File: config.mk
export PLATFORM = asap7
export DESIGN_NAME = adder_subtractor_serial
export DESIGN_NICKNAME = d
export VERILOG_FILES = /design/src/rtl/adder_subtractor_serial_pkg.sv /design/src/rtl/adder_subtractor_serial_digit_slice.sv /design/src/rtl/adder_subtractor_serial.sv
export SDC_FILE = /design/constraint.sdc
export NUM_CORES = 1
export LEC_CHECK = 0
export ABC_CLOCK_PERIOD_IN_PS = 490
export BUFFER_PORTS_ARGS = -buffer_cell BUFx2_ASAP7_75t_R
export CAP_MARGIN = 20
export CORE_MARGIN = 1.5
export CORE_UTILIZATION = 43
export CORNER = TC
export DETAILED_ROUTE_END_ITERATION = 12
export SYNTH_ARGS = -nofsm -noshare
export SYNTH_HDL_FRONTEND = slang
export SYNTH_HIERARCHICAL = 1
export SYNTH_MINIMUM_KEEP_SIZE = 0
export SYNTH_SLANG_ARGS = --single-unit
File: constraint.sdc
# times in ps, capacitances in fF
create_clock -name clk -period 490 [get_ports clk]
set_clock_uncertainty 20 [all_clocks]
set_input_delay 24.5 -clock clk [delete_from_list [all_inputs] [get_ports clk]]
set_output_delay 24.5 -clock clk [all_outputs]
set_load 1 [all_outputs]
File: src/rtl/adder_subtractor_serial_pkg.sv
// Shared definitions for the digit-serial adder/subtractor: FSM encoding,
// derived sizes and parameter legality.
package adder_subtractor_serial_pkg;

  typedef enum logic [1:0] {
    ST_IDLE = 2'd0,
    ST_RUN  = 2'd1,
    ST_DONE = 2'd2
  } state_t;

  function automatic int digit_count(int width, int digit);
    return width / digit;
  endfunction

  // A single-digit configuration still needs a 1-bit counter.
  function automatic int cnt_width(int width, int digit);
    int n;
    n = width / digit;
    return (n <= 1) ? 1 : $clog2(n);
  endfunction

  function automatic bit params_legal(int width, int digit);
    return (digit > 0) && (width >= 2) && (width % digit == 0);
  endfunction

endpackage

File: src/rtl/adder_subtractor_serial_digit_slice.sv
// Combinational DIGIT-bit ripple adder; also exposes the carry into its top
// bit so the top level can form signed overflow on the last digit.
module addsub_digit_slice #(
  parameter int DIGIT = 2
) (
  input  logic [DIGIT-1:0] a,
  input  logic [DIGIT-1:0] b,
  input  logic             cin,
  output logic [DIGIT-1:0] sum,
  output logic             cout,
  output logic             c_msb_in
);

  logic [DIGIT:0] c;

  always_comb begin
    c    = '0;
    sum  = '0;
    c[0] = cin;
    for (int i = 0; i < DIGIT; i++) begin
      sum[i]   = a[i] ^ b[i] ^ c[i];
      c[i+1]   = (a[i] & b[i]) | (c[i] & (a[i] ^ b[i]));
    end
    c_msb_in = c[DIGIT-1];
    cout     = c[DIGIT];
  end

endmodule

File: src/rtl/adder_subtractor_serial.sv
// Digit-serial two's-complement adder/subtractor with start/busy/done
// handshake; processes DIGIT bits per clock, LSB digit first.
import adder_subtractor_serial_pkg::*;

module adder_subtractor_serial #(
  parameter int WIDTH = 8,
  parameter int DIGIT = 2
) (
  input  logic             clk,
  input  logic             reset,
  input  logic             start,
  input  logic             sub,
  input  logic [WIDTH-1:0] inbus_a,
  input  logic [WIDTH-1:0] inbus_b,
  output logic             busy,
  output logic             done,
  output logic [WIDTH-1:0] outbus,
  output logic             carry,
  output logic             overflow,
  output logic             zero,
  output logic             negative,
  output logic [1:0]       state_dbg
);

  // Handshake: start is accepted on any edge where busy=0 (IDLE or DONE);
  // done is a one-cycle pulse in the cycle after the last digit edge.

  if (!params_legal(WIDTH, DIGIT)) begin : g_bad_params
    $error("adder_subtractor_serial: WIDTH must be >= 2 and a multiple of DIGIT");
  end

  localparam int N  = digit_count(WIDTH, DIGIT);
  localparam int CW = cnt_width(WIDTH, DIGIT);
  localparam logic [CW-1:0] LAST = CW'(N - 1);

  state_t           state, state_nxt;
  logic [CW-1:0]    cnt;
  logic [WIDTH-1:0] op_a, op_b, partial, result_nxt;
  logic             c_reg;
  logic [DIGIT-1:0] dig_a, dig_b, dig_sum;
  logic             dig_cout, dig_c_msb;
  logic             accept, last_digit;
  int unsigned      base;

  assign accept     = start && (state != ST_RUN);
  assign last_digit = (state == ST_RUN) && (cnt == LAST);
  assign base       = 32'(cnt) * DIGIT;
  assign dig_a      = op_a[base +: DIGIT];
  assign dig_b      = op_b[base +: DIGIT];

  addsub_digit_slice #(.DIGIT(DIGIT)) u_slice (
    .a        (dig_a),
    .b        (dig_b),
    .cin      (c_reg),
    .sum      (dig_sum),
    .cout     (dig_cout),
    .c_msb_in (dig_c_msb)
  );

  // Partial result with the current digit merged in; on the last digit this
  // is the complete sum.
  always_comb begin
    result_nxt = partial;
    result_nxt[base +: DIGIT] = dig_sum;
  end

  always_ff @(posedge clk or negedge reset) begin
    if (!reset) state <= ST_IDLE;
    else        state <= state_nxt;
  end

  always_comb begin
    state_nxt = state;
    case (state)
      ST_IDLE: if (start) state_nxt = ST_RUN;
      ST_RUN:  if (cnt == LAST) state_nxt = ST_DONE;
      ST_DONE: state_nxt = start ? ST_RUN : ST_IDLE;
      default: state_nxt = ST_IDLE;
    endcase
  end

  // Subtraction is A + ~B with the +1 entering as the initial carry.
  always_ff @(posedge clk or negedge reset) begin
    if (!reset) begin
      op_a     <= '0;
      op_b     <= '0;
      partial  <= '0;
      c_reg    <= 1'b0;
      cnt      <= '0;
      outbus   <= '0;
      carry    <= 1'b0;
      overflow <= 1'b0;
      zero     <= 1'b0;
      negative <= 1'b0;
    end else if (accept) begin
      op_a  <= inbus_a;
      op_b  <= sub ? ~inbus_b : inbus_b;
      c_reg <= sub;
      cnt   <= '0;
    end else if (state == ST_RUN) begin
      partial <= result_nxt;
      c_reg   <= dig_cout;
      cnt     <= cnt + CW'(1);
      if (last_digit) begin
        outbus   <= result_nxt;
        carry    <= dig_cout;
        overflow <= dig_c_msb ^ dig_cout;
        zero     <= (result_nxt == '0);
        negative <= result_nxt[WIDTH-1];
      end
    end
  end

  assign busy      = (state == ST_RUN);
  assign done      = (state == ST_DONE);
  assign state_dbg = state;

endmodule

File: asap7_excerpts/config.mk
# Excerpt of asap7/config.mk
# The design's config.mk overrides what is set with ?=.
export DONT_USE_CELLS          = *x1p*_ASAP7* *xp*_ASAP7*
export DONT_USE_CELLS          += SDF* ICG*
export MIN_ROUTING_LAYER       ?= M2
export MIN_CLK_ROUTING_LAYER   ?= M4
export MAX_ROUTING_LAYER       ?= M7
File: asap7_excerpts/tech.lef
# Excerpt of asap7/lef/asap7_tech_1x_201209.lef
LAYER M2
  TYPE ROUTING ;
  DIRECTION HORIZONTAL ;
  WIDTH 0.018 ;
  PITCH 0.045 0.036 ;
END M2
LAYER M3
  TYPE ROUTING ;
  DIRECTION VERTICAL ;
  PITCH 0.036 ;
  WIDTH 0.018 ;
END M3
LAYER M4
  TYPE ROUTING ;
  DIRECTION HORIZONTAL ;
  PITCH 0.048 ;
  WIDTH 0.024 ;
END M4
LAYER M5
  TYPE ROUTING ;
  DIRECTION VERTICAL ;
  PITCH 0.048 ;
  WIDTH 0.024 ;
END M5
LAYER M6
  TYPE ROUTING ;
  DIRECTION HORIZONTAL ;
  PITCH 0.064 ;
  WIDTH 0.032 ;
END M6
LAYER M7
  TYPE ROUTING ;
  DIRECTION VERTICAL ;
  PITCH 0.064 ;
  WIDTH 0.032 ;
  TYPE ROUTING ;
  DIRECTION VERTICAL ;
END M7
# Excerpt of asap7/lef/asap7sc7p5t_28_R_1x_220121a.lef
SITE asap7sc7p5t
  CLASS CORE ;
  SIZE 0.054 BY 0.270 ;
END asap7sc7p5t
File: asap7_excerpts/setRC.tcl
# Excerpt of asap7/setRC.tcl
# Resistance in kohm and capacitance in fF, per um of wire. Final timing uses extracted values instead.
set_layer_rc -layer M2 -resistance 4.62311E-02 -capacitance 1.84542E-01
set_layer_rc -layer M3 -resistance 3.63251E-02 -capacitance 1.53955E-01
set_layer_rc -layer M4 -resistance 2.03083E-02 -capacitance 1.89434E-01
set_layer_rc -layer M5 -resistance 1.93005E-02 -capacitance 1.71593E-01
set_layer_rc -layer M6 -resistance 1.18619E-02 -capacitance 1.76146E-01
set_layer_rc -layer M7 -resistance 1.25311E-02 -capacitance 1.47030E-01
set_wire_rc -signal -resistance 3.23151E-02 -capacitance 1.73323E-01
set_wire_rc -clock -resistance 5.13971E-02 -capacitance 1.44549E-01
File: asap7_excerpts/cells.lib
/* Excerpt of the cell library that the flow read, with its values unchanged. It holds, for a
   selection of cell families, the type with the most instances after synthesis. It also covers part
   of the worst setup path after synthesis. Some of that path's arcs have their delay table, with
   only the index points near the path's slews and loads. Where several tables fit an arc's edges,
   the slowest sets its delay; tables that set no delay on this path are left out. Units and nominal
   conditions, the same in each file, are given once. Other cells, attributes and tables are
   omitted. */
/* asap7/lib/NLDM/asap7sc7p5t_AO_RVT_TT_nldm_211120.lib.gz */
library (asap7sc7p5t_AO_RVT_TT_nldm_211120) {
  delay_model : table_lookup;
  capacitive_load_unit (1,ff);
  leakage_power_unit : "1pW";
  time_unit : "1ps";
  voltage_unit : "1V";
  input_threshold_pct_fall : 50;
  input_threshold_pct_rise : 50;
  nom_temperature : 25;
  nom_voltage : 0.7;
  output_threshold_pct_fall : 50;
  output_threshold_pct_rise : 50;
  slew_lower_threshold_pct_fall : 10;
  slew_lower_threshold_pct_rise : 10;
  slew_upper_threshold_pct_fall : 90;
  slew_upper_threshold_pct_rise : 90;
  operating_conditions (PVT_0P7V_25C) {
    process : 1;
    temperature : 25;
    voltage : 0.7;
  }
  lu_table_template (delay_template_7x7_x1) {
    variable_1 : input_net_transition;
    variable_2 : total_output_net_capacitance;
  }
  cell (AO32x1_ASAP7_75t_R) {
    area : 0.11664;
    pin (Y) {
      direction : output;
      function : "(A1 * A2 * A3) + (B1 * B2)";
      max_capacitance : 46.08;
      timing () {
        related_pin : "A3";
        timing_sense : positive_unate;
        timing_type : combinational;
        when : "(A1 * A2 * B1 * !B2)";
        cell_rise (delay_template_7x7_x1) {
          index_1 ("5, 10");
          index_2 ("0.72, 1.44");
          values ( \
            "23.019, 26.7841", \
            "24.0355, 27.7982" \
          );
        }
      }
    }
    pin (A1) {
      direction : input;
      capacitance : 0.502399;
    }
    pin (A2) {
      direction : input;
      capacitance : 0.416872;
    }
    pin (A3) {
      direction : input;
      capacitance : 0.465327;
    }
    pin (B1) {
      direction : input;
      capacitance : 0.443051;
    }
    pin (B2) {
      direction : input;
      capacitance : 0.401133;
    }
  }
}
/* asap7/lib/NLDM/asap7sc7p5t_INVBUF_RVT_TT_nldm_220122.lib.gz */
library (asap7sc7p5t_INVBUF_RVT_TT_nldm_211120) {
  lu_table_template (delay_template_7x7_x1) {
    variable_1 : input_net_transition;
    variable_2 : total_output_net_capacitance;
  }
  cell (BUFx2_ASAP7_75t_R) {
    area : 0.0729;
    pin (Y) {
      direction : output;
      function : "A";
      max_capacitance : 92.16;
      timing () {
        related_pin : "A";
        timing_sense : positive_unate;
        timing_type : combinational;
        cell_rise (delay_template_7x7_x1) {
          index_1 ("40, 80, 160");
          index_2 ("5.76, 11.52, 23.04");
          values ( \
            "37.1229, 48.6769, 71.4952", \
            "44.615, 56.2311, 79.1033", \
            "54.6971, 66.3408, 89.2373" \
          );
        }
      }
    }
    pin (A) {
      direction : input;
      capacitance : 0.534279;
    }
  }
  cell (INVx1_ASAP7_75t_R) {
    area : 0.04374;
    leakage_power () {
      value : 51.1588;
    }
    pin (Y) {
      direction : output;
      function : "!A";
      max_capacitance : 46.08;
    }
    pin (A) {
      direction : input;
      capacitance : 0.619928;
    }
  }
  cell (INVx3_ASAP7_75t_R) {
    area : 0.0729;
    pin (Y) {
      direction : output;
      function : "!A";
      max_capacitance : 92.16;
      timing () {
        related_pin : "A";
        timing_sense : negative_unate;
        timing_type : combinational;
        cell_fall (delay_template_7x7_x1) {
          index_1 ("40, 80, 160");
          index_2 ("1.44, 2.88");
          values ( \
            "10.9016, 14.5221", \
            "14.0775, 19.1248", \
            "18.0532, 24.9279" \
          );
        }
      }
    }
    pin (A) {
      direction : input;
      capacitance : 1.76686;
    }
  }
}
/* asap7/lib/NLDM/asap7sc7p5t_OA_RVT_TT_nldm_211120.lib.gz */
library (asap7sc7p5t_OA_RVT_TT_nldm_211120) {
  lu_table_template (delay_template_7x7_x1) {
    variable_1 : input_net_transition;
    variable_2 : total_output_net_capacitance;
  }
  cell (OA211x2_ASAP7_75t_R) {
    area : 0.11664;
    pin (Y) {
      direction : output;
      function : "(A1 * B * C) + (A2 * B * C)";
      max_capacitance : 92.16;
      timing () {
        related_pin : "B";
        timing_sense : positive_unate;
        timing_type : combinational;
        when : "(A1 * A2 * C)";
        cell_fall (delay_template_7x7_x1) {
          index_1 ("10, 20");
          index_2 ("1.44, 2.88");
          values ( \
            "36.8354, 40.8781", \
            "40.1358, 44.159" \
          );
        }
      }
    }
    pin (A1) {
      direction : input;
      capacitance : 0.488092;
    }
    pin (A2) {
      direction : input;
      capacitance : 0.516908;
    }
    pin (B) {
      direction : input;
      capacitance : 0.393812;
    }
    pin (C) {
      direction : input;
      capacitance : 0.404454;
    }
  }
}
/* asap7/lib/NLDM/asap7sc7p5t_SEQ_RVT_TT_nldm_220123.lib */
library (asap7sc7p5t_SEQ_RVT_TT_nldm_220123) {
  lu_table_template (delay_template_7x7) {
    variable_1 : input_net_transition;
    variable_2 : total_output_net_capacitance;
  }
  cell (DFFASRHQNx1_ASAP7_75t_R) {
    area : 0.37908;
    leakage_power () {
      value : 288.555;
    }
    pin (QN) {
      direction : output;
      function : "IQN";
      max_capacitance : 46.08;
      timing () {
        related_pin : "CLK";
        timing_sense : non_unate;
        timing_type : rising_edge;
        cell_rise (delay_template_7x7) {
          index_1 ("5, 10");
          index_2 ("1.44, 2.88, 5.76, 11.52");
          values ( \
            "56.4726, 65.0016, 79.1087, 103.387", \
            "58.1956, 66.7304, 80.8384, 105.117" \
          );
        }
      }
    }
    pin (CLK) {
      direction : input;
      capacitance : 0.462899;
    }
    pin (D) {
      direction : input;
      capacitance : 0.561679;
    }
    pin (RESETN) {
      direction : input;
      capacitance : 0.73979;
    }
    pin (SETN) {
      direction : input;
      capacitance : 1.07945;
    }
    ff (IQN,IQNN) {
      clear : "!SETN";
      clocked_on : "CLK";
      next_state : "!D";
      preset : "!RESETN";
    }
  }
}
/* asap7/lib/NLDM/asap7sc7p5t_SIMPLE_RVT_TT_nldm_211120.lib.gz */
library (asap7sc7p5t_SIMPLE_RVT_TT_nldm_211120) {
  lu_table_template (delay_template_7x7_x1) {
    variable_1 : input_net_transition;
    variable_2 : total_output_net_capacitance;
  }
  cell (AND3x1_ASAP7_75t_R) {
    area : 0.08748;
    pin (Y) {
      direction : output;
      function : "(A * B * C)";
      max_capacitance : 46.08;
      timing () {
        related_pin : "B";
        timing_sense : positive_unate;
        timing_type : combinational;
        cell_rise (delay_template_7x7_x1) {
          index_1 ("10, 20, 40");
          index_2 ("0.72, 1.44");
          values ( \
            "24.1001, 27.8392", \
            "26.3619, 30.0796", \
            "30.2558, 34.1009" \
          );
        }
      }
    }
    pin (A) {
      direction : input;
      capacitance : 0.589755;
    }
    pin (B) {
      direction : input;
      capacitance : 0.553015;
    }
    pin (C) {
      direction : input;
      capacitance : 0.55229;
    }
  }
  cell (FAx1_ASAP7_75t_R) {
    area : 0.20412;
    pin (CON) {
      direction : output;
      function : "(!A * !B) + (!A * !CI) + (!B * !CI)";
      max_capacitance : 46.08;
      timing () {
        related_pin : "B";
        timing_sense : negative_unate;
        timing_type : combinational;
        when : "(!A * CI)";
        cell_rise (delay_template_7x7_x1) {
          index_1 ("5, 10, 20");
          index_2 ("0.72, 1.44, 2.88, 5.76");
          values ( \
            "20.7294, 26.5292, 37.8687, 60.2859", \
            "22.0323, 27.8644, 39.2851, 61.7625", \
            "25.1712, 31.0582, 42.4856, 65.0766" \
          );
        }
      }
    }
    pin (SN) {
      direction : output;
      function : "(A * B * !CI) + (A * !B * CI) + (!A * B * CI) + (!A * !B * !CI)";
      max_capacitance : 46.08;
    }
    pin (A) {
      direction : input;
      capacitance : 1.82696;
    }
    pin (B) {
      direction : input;
      capacitance : 1.99671;
    }
    pin (CI) {
      direction : input;
      capacitance : 1.49446;
    }
  }
  cell (NAND2x1_ASAP7_75t_R) {
    area : 0.08748;
    leakage_power () {
      value : 91.2355;
    }
    pin (Y) {
      direction : output;
      function : "(!A) + (!B)";
      max_capacitance : 46.08;
    }
    pin (A) {
      direction : input;
      capacitance : 0.990183;
    }
    pin (B) {
      direction : input;
      capacitance : 0.990331;
    }
  }
}
# Word level (Yosys, flattened, before mapping)
# Index checks and enable logic that the tools add are counted.
[classes]
mux = 10
bitwise_logic = 13
shifts = 4
add_sub_neg = 2
n_reduce_logical = 8
n_eq_ne = 6
[ops]
columns = ["operator", "n"]
rows = [
  ["negation 3 -> 34 bit", 1],
  ["variable shift 2 x 34 -> 8 bit (first input constant)", 1],
  ["indexed part select 2 x 34 -> 8 bit", 1],
  ["indexed part select 8 x 4 -> 2 bit", 2],
  ["bitwise mux 8 bit", 1],
  ["zero test 8 bit", 1],
  ["two-way mux 2 bit", 4],
  ["two-way mux 8 bit", 1],
  ["inverter 8 bit", 1],
  ["case mux 2 bit (3 select lines)", 1],
  ["bitwise XOR 1 bit", 5],
  ["AND 1 bit", 4],
  ["equality test 2 bit (second input constant)", 2],
  ["inequality test 2 x 1 -> 1 bit (second input constant)", 2],
  ["AND reduction 2 bit", 2],
  ["two-way mux 1 bit", 3],
  ["AND reduction 3 bit", 1],
  ["adder 2 x 1 -> 2 bit (second input constant)", 1],
  ["equality test 2 x 1 -> 1 bit (second input constant)", 1],
  ["logical AND 1 bit", 2],
  ["zero test 2 bit", 1],
  ["inequality test 2 bit (second input constant)", 1],
  ["bitwise OR 1 bit", 2],
  ["nonzero test 2 bit", 1],
  ["inverter 1 bit", 1],
]
[word_totals]
output_inout_bits = 16
regBits = 41
wordCells = 54
inputBits = 20

# Longest topological paths before layout
[logic_depth]
word_depth = 8
depth_mapped = 12
ltp_nobuf = 11

# Cells and area by module
# Netlist, hierarchy kept.
[modules_own_cells]
columns = ["module", "seq_area_each_um2", "cells_per_inst", "instances", "area_each_um2"]
rows = [
  ["adder_subtractor_serial", 14.784, 212, 1, 30.531],
  ["addsub_digit_slice", 0.000, 6, 1, 0.700],
]

# Least setup slack after synthesis
# No wires, ideal clock.
[synth_timing]
kind = "register -> register"
start = "register cnt[1]"
end = "register zero"
t_arrival_ps = 388.4
setup_slack_ps = 59.2
period_less_slack_ps = 430.8
required_ps = 447.5
path_stages_with_launch = 13
setup_time_ps = 22.5
path_buffers = 1
path_cell_list = "DFFASRHQNx1 BUFx2 NAND2x1 OA211x2 AO21x1 FAx1 INVx3 FAx1 INVx3 INVx1 AND3x1 OA21x2 AO32x1"
[synth_via]
elab_chain_len = 8
elab_cells_between_ends = 17
classes_between = "1 x add/sub; 1 x eq/ne; 4 x shift; 1 x mux; 7 x bitwise; 3 x reduce/logical"
[synth_rtl]
columns = ["element", "line", "source"]
rows = [
  ["start: declaration", "adder_subtractor_serial.sv:37", "logic [CW-1:0] cnt;"],
  ["start signal: assignment", "adder_subtractor_serial.sv:103", "cnt <= cnt + CW'(1);"],
  ["indexed part select 8 x 4 -> 2 bit *", "adder_subtractor_serial.sv:49", "assign dig_b = op_b[base +: DIGIT];"],
  ["net dig_b[0]", "adder_subtractor_serial.sv:40", "logic [DIGIT-1:0] dig_a, dig_b, dig_sum;"],
  ["bitwise XOR 1 bit", "adder_subtractor_serial_digit_slice.sv:22", "c[i+1] = (a[i] & b[i]) | (c[i] & (a[i] ^ b[i]));"],
  ["AND 1 bit", "adder_subtractor_serial_digit_slice.sv:22", ""],
  ["bitwise OR 1 bit *", "adder_subtractor_serial_digit_slice.sv:22", ""],
  ["net dig_c_msb", "adder_subtractor_serial.sv:41", "logic dig_cout, dig_c_msb;"],
  ["bitwise XOR 1 bit *", "adder_subtractor_serial_digit_slice.sv:21", "sum[i] = a[i] ^ b[i] ^ c[i];"],
  ["net dig_sum[1]", "adder_subtractor_serial.sv:40", ""],
  ["indexed part select 2 x 34 -> 8 bit *", "adder_subtractor_serial.sv:64", "result_nxt[base +: DIGIT] = dig_sum;"],
  ["bitwise mux 8 bit *", "adder_subtractor_serial.sv:64", ""],
  ["zero test 8 bit *", "adder_subtractor_serial.sv:108", "zero <= (result_nxt == '0);"],
  ["end signal: assignment", "adder_subtractor_serial.sv:108", ""],
  ["end: declaration", "adder_subtractor_serial.sv:20", "output logic zero,"],
]
# Mark *: on every way through the listed nets, which the timed path passes. The rest lies on a longest branch.
# A chain may end at the register's enable or synchronous reset.

# Final worst setup path
# Same ends and word-level chain as after synthesis.

# Cells and area after synthesis, for the excerpt's cell types
[synth_cells_by_type]
columns = ["cell_type", "n", "total_area_um2"]
rows = [
  ["DFFASRHQNx1", 39, 14.784],
  ["NAND2x1", 26, 2.274],
  ["INVx1", 26, 1.137],
  ["AND3x1", 9, 0.787],
  ["BUFx2", 9, 0.656],
  ["OA211x2", 7, 0.816],
  ["INVx3", 4, 0.292],
  ["FAx1", 2, 0.408],
  ["AO32x1", 1, 0.117],
  ["types not in the excerpt (19)", 95, 9.958],
  ["total", 218, 31.230],
]

# Slew, load and delay along the worst setup path after synthesis
# No wires, ideal clock.
[synth_launch]
kind = "register -> register"
launch_clk_at_ps = 0.0
[synth_path_arcs]
columns = ["cell_type", "pins", "edge_in_out", "input_slew_ps", "fanout", "output_load_fF", "arc_delay_ps", "t_out_ps"]
rows = [
  ["DFFASRHQNx1", "CLK -> QN", "rise -> rise", 0.0, 6, 3.75, 67.6, 67.6],
  ["BUFx2", "A -> Y", "rise -> rise", 46.6, 10, 7.20, 41.2, 108.8],
  ["NAND2x1", "B -> Y", "rise -> fall", 35.7, 1, 0.39, 10.6, 119.4],
  ["OA211x2", "B -> Y", "fall -> fall", 12.0, 1, 0.57, 35.1, 154.4],
  ["AO21x1", "B -> Y", "fall -> fall", 12.6, 1, 2.00, 27.8, 182.3],
  ["FAx1", "B -> CON", "fall -> rise", 18.2, 1, 1.77, 33.1, 215.3],
  ["INVx3", "A -> Y", "rise -> fall", 50.9, 2, 2.42, 14.5, 229.8],
  ["FAx1", "CI -> SN", "fall -> rise", 16.2, 1, 1.77, 56.4, 286.2],
  ["INVx3", "A -> Y", "rise -> fall", 61.9, 4, 2.19, 14.9, 301.1],
  ["INVx1", "A -> Y", "fall -> rise", 17.2, 4, 2.23, 17.5, 318.6],
  ["AND3x1", "B -> Y", "rise -> rise", 23.5, 1, 0.55, 26.1, 344.7],
  ["OA21x2", "A1 -> Y", "rise -> rise", 12.3, 1, 0.47, 20.8, 365.5],
  ["AO32x1", "A3 -> Y", "rise -> rise", 8.2, 1, 0.56, 22.8, 388.4],
]
[synth_path_end]
t_arrival_ps = 388.4
required_ps = 447.5
setup_slack_ps = 59.2

==> run_results.csv <==
group,metric,value,unit
run_status,outcome,"completed",
grt,grt_pass1_vias,2031,
layout,area_growth,27.4,%
layout,regArea,14.8,um2
placement,dp_hpwl,402,um
clocking,clock-root-buffer,"BUFx2",
hold_path,holdCritStartpoint,"inbus_a[5]",
route,routed_via_density,5.60,
run,drv_cap,0,
placement,dp.cells,344,
logic_synthesis,synth_cell_types,28,
sta,slew-limit-headroom,28.3,%
route,drt-pass1-iter-count,4,
layout,layout_commonest_cell,"BUFx2",
critical_path,rr_startpoint,"cnt[1]$_DFFE_PN0P_",
clocking,cts_tree,"built",
floorplan,ios,36,
grt,grt_overflow,0,
clocking,cts_max_level,2,
sta,period_needed,451,ps
clocking,postCtsSetupBuffers,0,
route,dr.first_iter.drc_count,61,
sta,setup-violations-final,0,
route,dr_wl_m3,277,um
layout,nFillCells,412,
route,avgRoutedWirePerCell,1.46,um
grt,globalRoutem4Util,2.05,%
floorplan,die_y,11.5,um
floorplan,start_util,44.0,%
layout,final_cell_mix,"BUFx2 (75), DFFASRHQNx1 (39), TIEHIx1 (39)",
layout,fin_cells,386,
sta,hold_viol,0,
sta,max_freq,2220,MHz
route,drc,0,
floorplan,fp.coreArea,71.0,um2
layout,nNetsFinal,346,
hold_path,hold-path-endpoint,"op_a[5]$_DFFE_PN0P_",
placement,dp_slack,42.0,ps
hold_path,hold_class,"input port to register",
placement,place_congestion,0.510,
power,powerDensity,15000,mW/mm2
clocking,clk_path_buf_depth,2,
grt,use_m3,11.0,%
layout,drive_gt1_share,42.6,%
sta,slew_violations,0,
clocking,cts.clk_slew.worst_paths,34,ps
logic_synthesis,ys_warn_count,33,
sta,period_share,92.1,%
grt,grt_usage,5.29,%
logic_synthesis,ys.flop_type,"DFFASRHQNx1",
route,wl_m2,218,um
grt,gr-max-usage-layer,"M3",
route,wl_m4,44,um
power,p_leak,26.5,nW
logic_synthesis,ys_seq_area_share,47.3,%
critical_path,reg2reg_slack,39,ps
layout,diodes,0,
critical_path,rr_worst_depth,12,
floorplan,die_area,133,um2
route,wirelength,562,um
critical_path,cp-start-kind,"register",
sta,tightest_slew,229,ps
grt,grt_use_m2,10.7,%
route,ant_nets,0,
grt,grt_pass1_wl,930,um
placement,port_buffers,35,
power,ir_drop,0.00404,V
logic_synthesis,syn_avg_cell_area,0.143,um2
clocking,numCtsBuffers,5,
logic_synthesis,synthCells,218,
critical_path,cp_data_arrival_time,467,ps
logic_synthesis,ys_ff_latch,39,
layout,top_regs,"op_a: 8 flops, op_b: 8 flops, outbus: 8 flops",
floorplan,rows,31,
critical_path,critPathCaptureType,"register",
critical_path,crit_type,"register to register",
route,vias,2161,
sta,holdWs,4.02,ps
floorplan,die_x,11.5,um
critical_path,r2r_end,"zero$_DFFE_PN0P_",
sta,final.setup.worst_slack,38.7,ps
critical_path,crit_path_max_fanout,18,
clocking,numClockSinks,39,
logic_synthesis,ys_async_sr_fraction,100,%
sta,rsz0062_at_grt,"no",
layout,multi_input_area,13.5,um2
logic_synthesis,syn-cell-area,31.2,um2
sta,fin_setup_tns,0,ps
grt,grt_max_degree,40,
hold_path,hold-path-cell-count,4,
clocking,clock_latency,53,ps
critical_path,critical_path_required,506,ps
metrics by stage:
stage	utilization (%)	power [mW]	instance area [um2]
after floorplan	-	0.493	32.9
after global placement	51.4	0.541	36.5
after global routing	56.1	0.623	39.8
after detailed placement	51.4	0.542	36.5
final	56.1	0.596	39.8
after CTS	55.7	0.600	39.6
synthesized netlist by cell type (3+ instances only):
cell / number / share of area, %
XOR2x2: 9 / 4.6
INVx3: 4 / 0.93
OA211x2: 7 / 2.6
AND4x1: 3 / 0.98
OR3x1: 5 / 1.4
AND3x1: 9 / 2.5
AO21x1: 20 / 5.6
AOI21x1: 3 / 1.1
DFFASRHQNx1: 39 / 47
OR2x2: 4 / 1.1
AND2x2: 5 / 1.4
OA21x2: 23 / 7.5
INVx1: 26 / 3.6
NOR2x1: 8 / 2.2
NAND2x1: 26 / 7.3
OAI21x1: 3 / 1.1
BUFx2: 9 / 2.1
final cells by class:
type	count	area share, %
multi-input cells	133	34.1
clock buffers	7	1.87
repair buffers	73	13.6
inverters	33	4.44
flip-flops and latches	39	37.2
well taps	62	4.55
tie cells	39	4.29
per-layer routing:
layer / share of wire [%] / up-vias
M7: 0 / -
M6: 0 / 0
M5: 3.9 / 0
M4: 7.8 / 18
M3: 49 / 87
M2: 39 / 1188
M1: - / 868
how the worst max path moves through the flow:
| stage | cells after the start | start | endpoint | slack (ps) |
|---|---|---|---|---|
| after floorplan | 12 | cnt[1]$_DFFE_PN0P_ | zero$_DFFE_PN0P_ | 59 |
| after detailed placement | 12 | cnt[1]$_DFFE_PN0P_ | partial[5]$_DFFE_PN0P_ | 42 |
| final | 12 | cnt[1]$_DFFE_PN0P_ | zero$_DFFE_PN0P_ | 39 |
| after CTS | 12 | cnt[1]$_DFFE_PN0P_ | partial[5]$_DFFE_PN0P_ | 39 |
| after global routing | 12 | cnt[1]$_DFFE_PN0P_ | zero$_DFFE_PN0P_ | 26 |
| after global placement | 12 | cnt[1]$_DFFE_PN0P_ | partial[5]$_DFFE_PN0P_ | 51 |
repair_timing:
action,4_1_cts,5_1_grt
hold buffers,32,3
endpoints found under the hold margin,57,3
resized for setup,0,0
worst max-delay path, stage by stage, from the launching register on:
cell and delay (ps):
DFFASRHQNx1 85, BUFx6f 36, NAND2x1 10, OA211x2 35
AO21x1 28, FAx1 35, INVx3 15, FAx1 58
INVx3 17, INVx1 19, AND4x1 32, OR3x1 17
AO32x1 23
kinds of logic (layout without fill, tap and decap cells):
logic type | count (synthesis) | after routing | synth area share [%]
adder cells (fa/ha/maj) | 2 | 2 | 1.31
buffers and inverters | 45 | 113 | 9.15
XOR/XNOR | 9 | 9 | 4.62
AND/OR/NAND/NOR | 64 | 64 | 18.6
other | 1 | 39 | 0.140
flip-flops | 39 | 39 | 47.3
AO/OA/AOI/OAI | 58 | 58 | 18.8
where the power goes:
part | switching (mW) | leakage, nW | internal [mW]
logic | 0.179 | 18.6 | 0.167
registers | 0.0354 | 7.02 | 0.161
clock network | 0.0285 | 0.887 | 0.0257
total | 0.242 | 26.5 | 0.354
No activity file was read; power rests on OpenSTA's default activity.
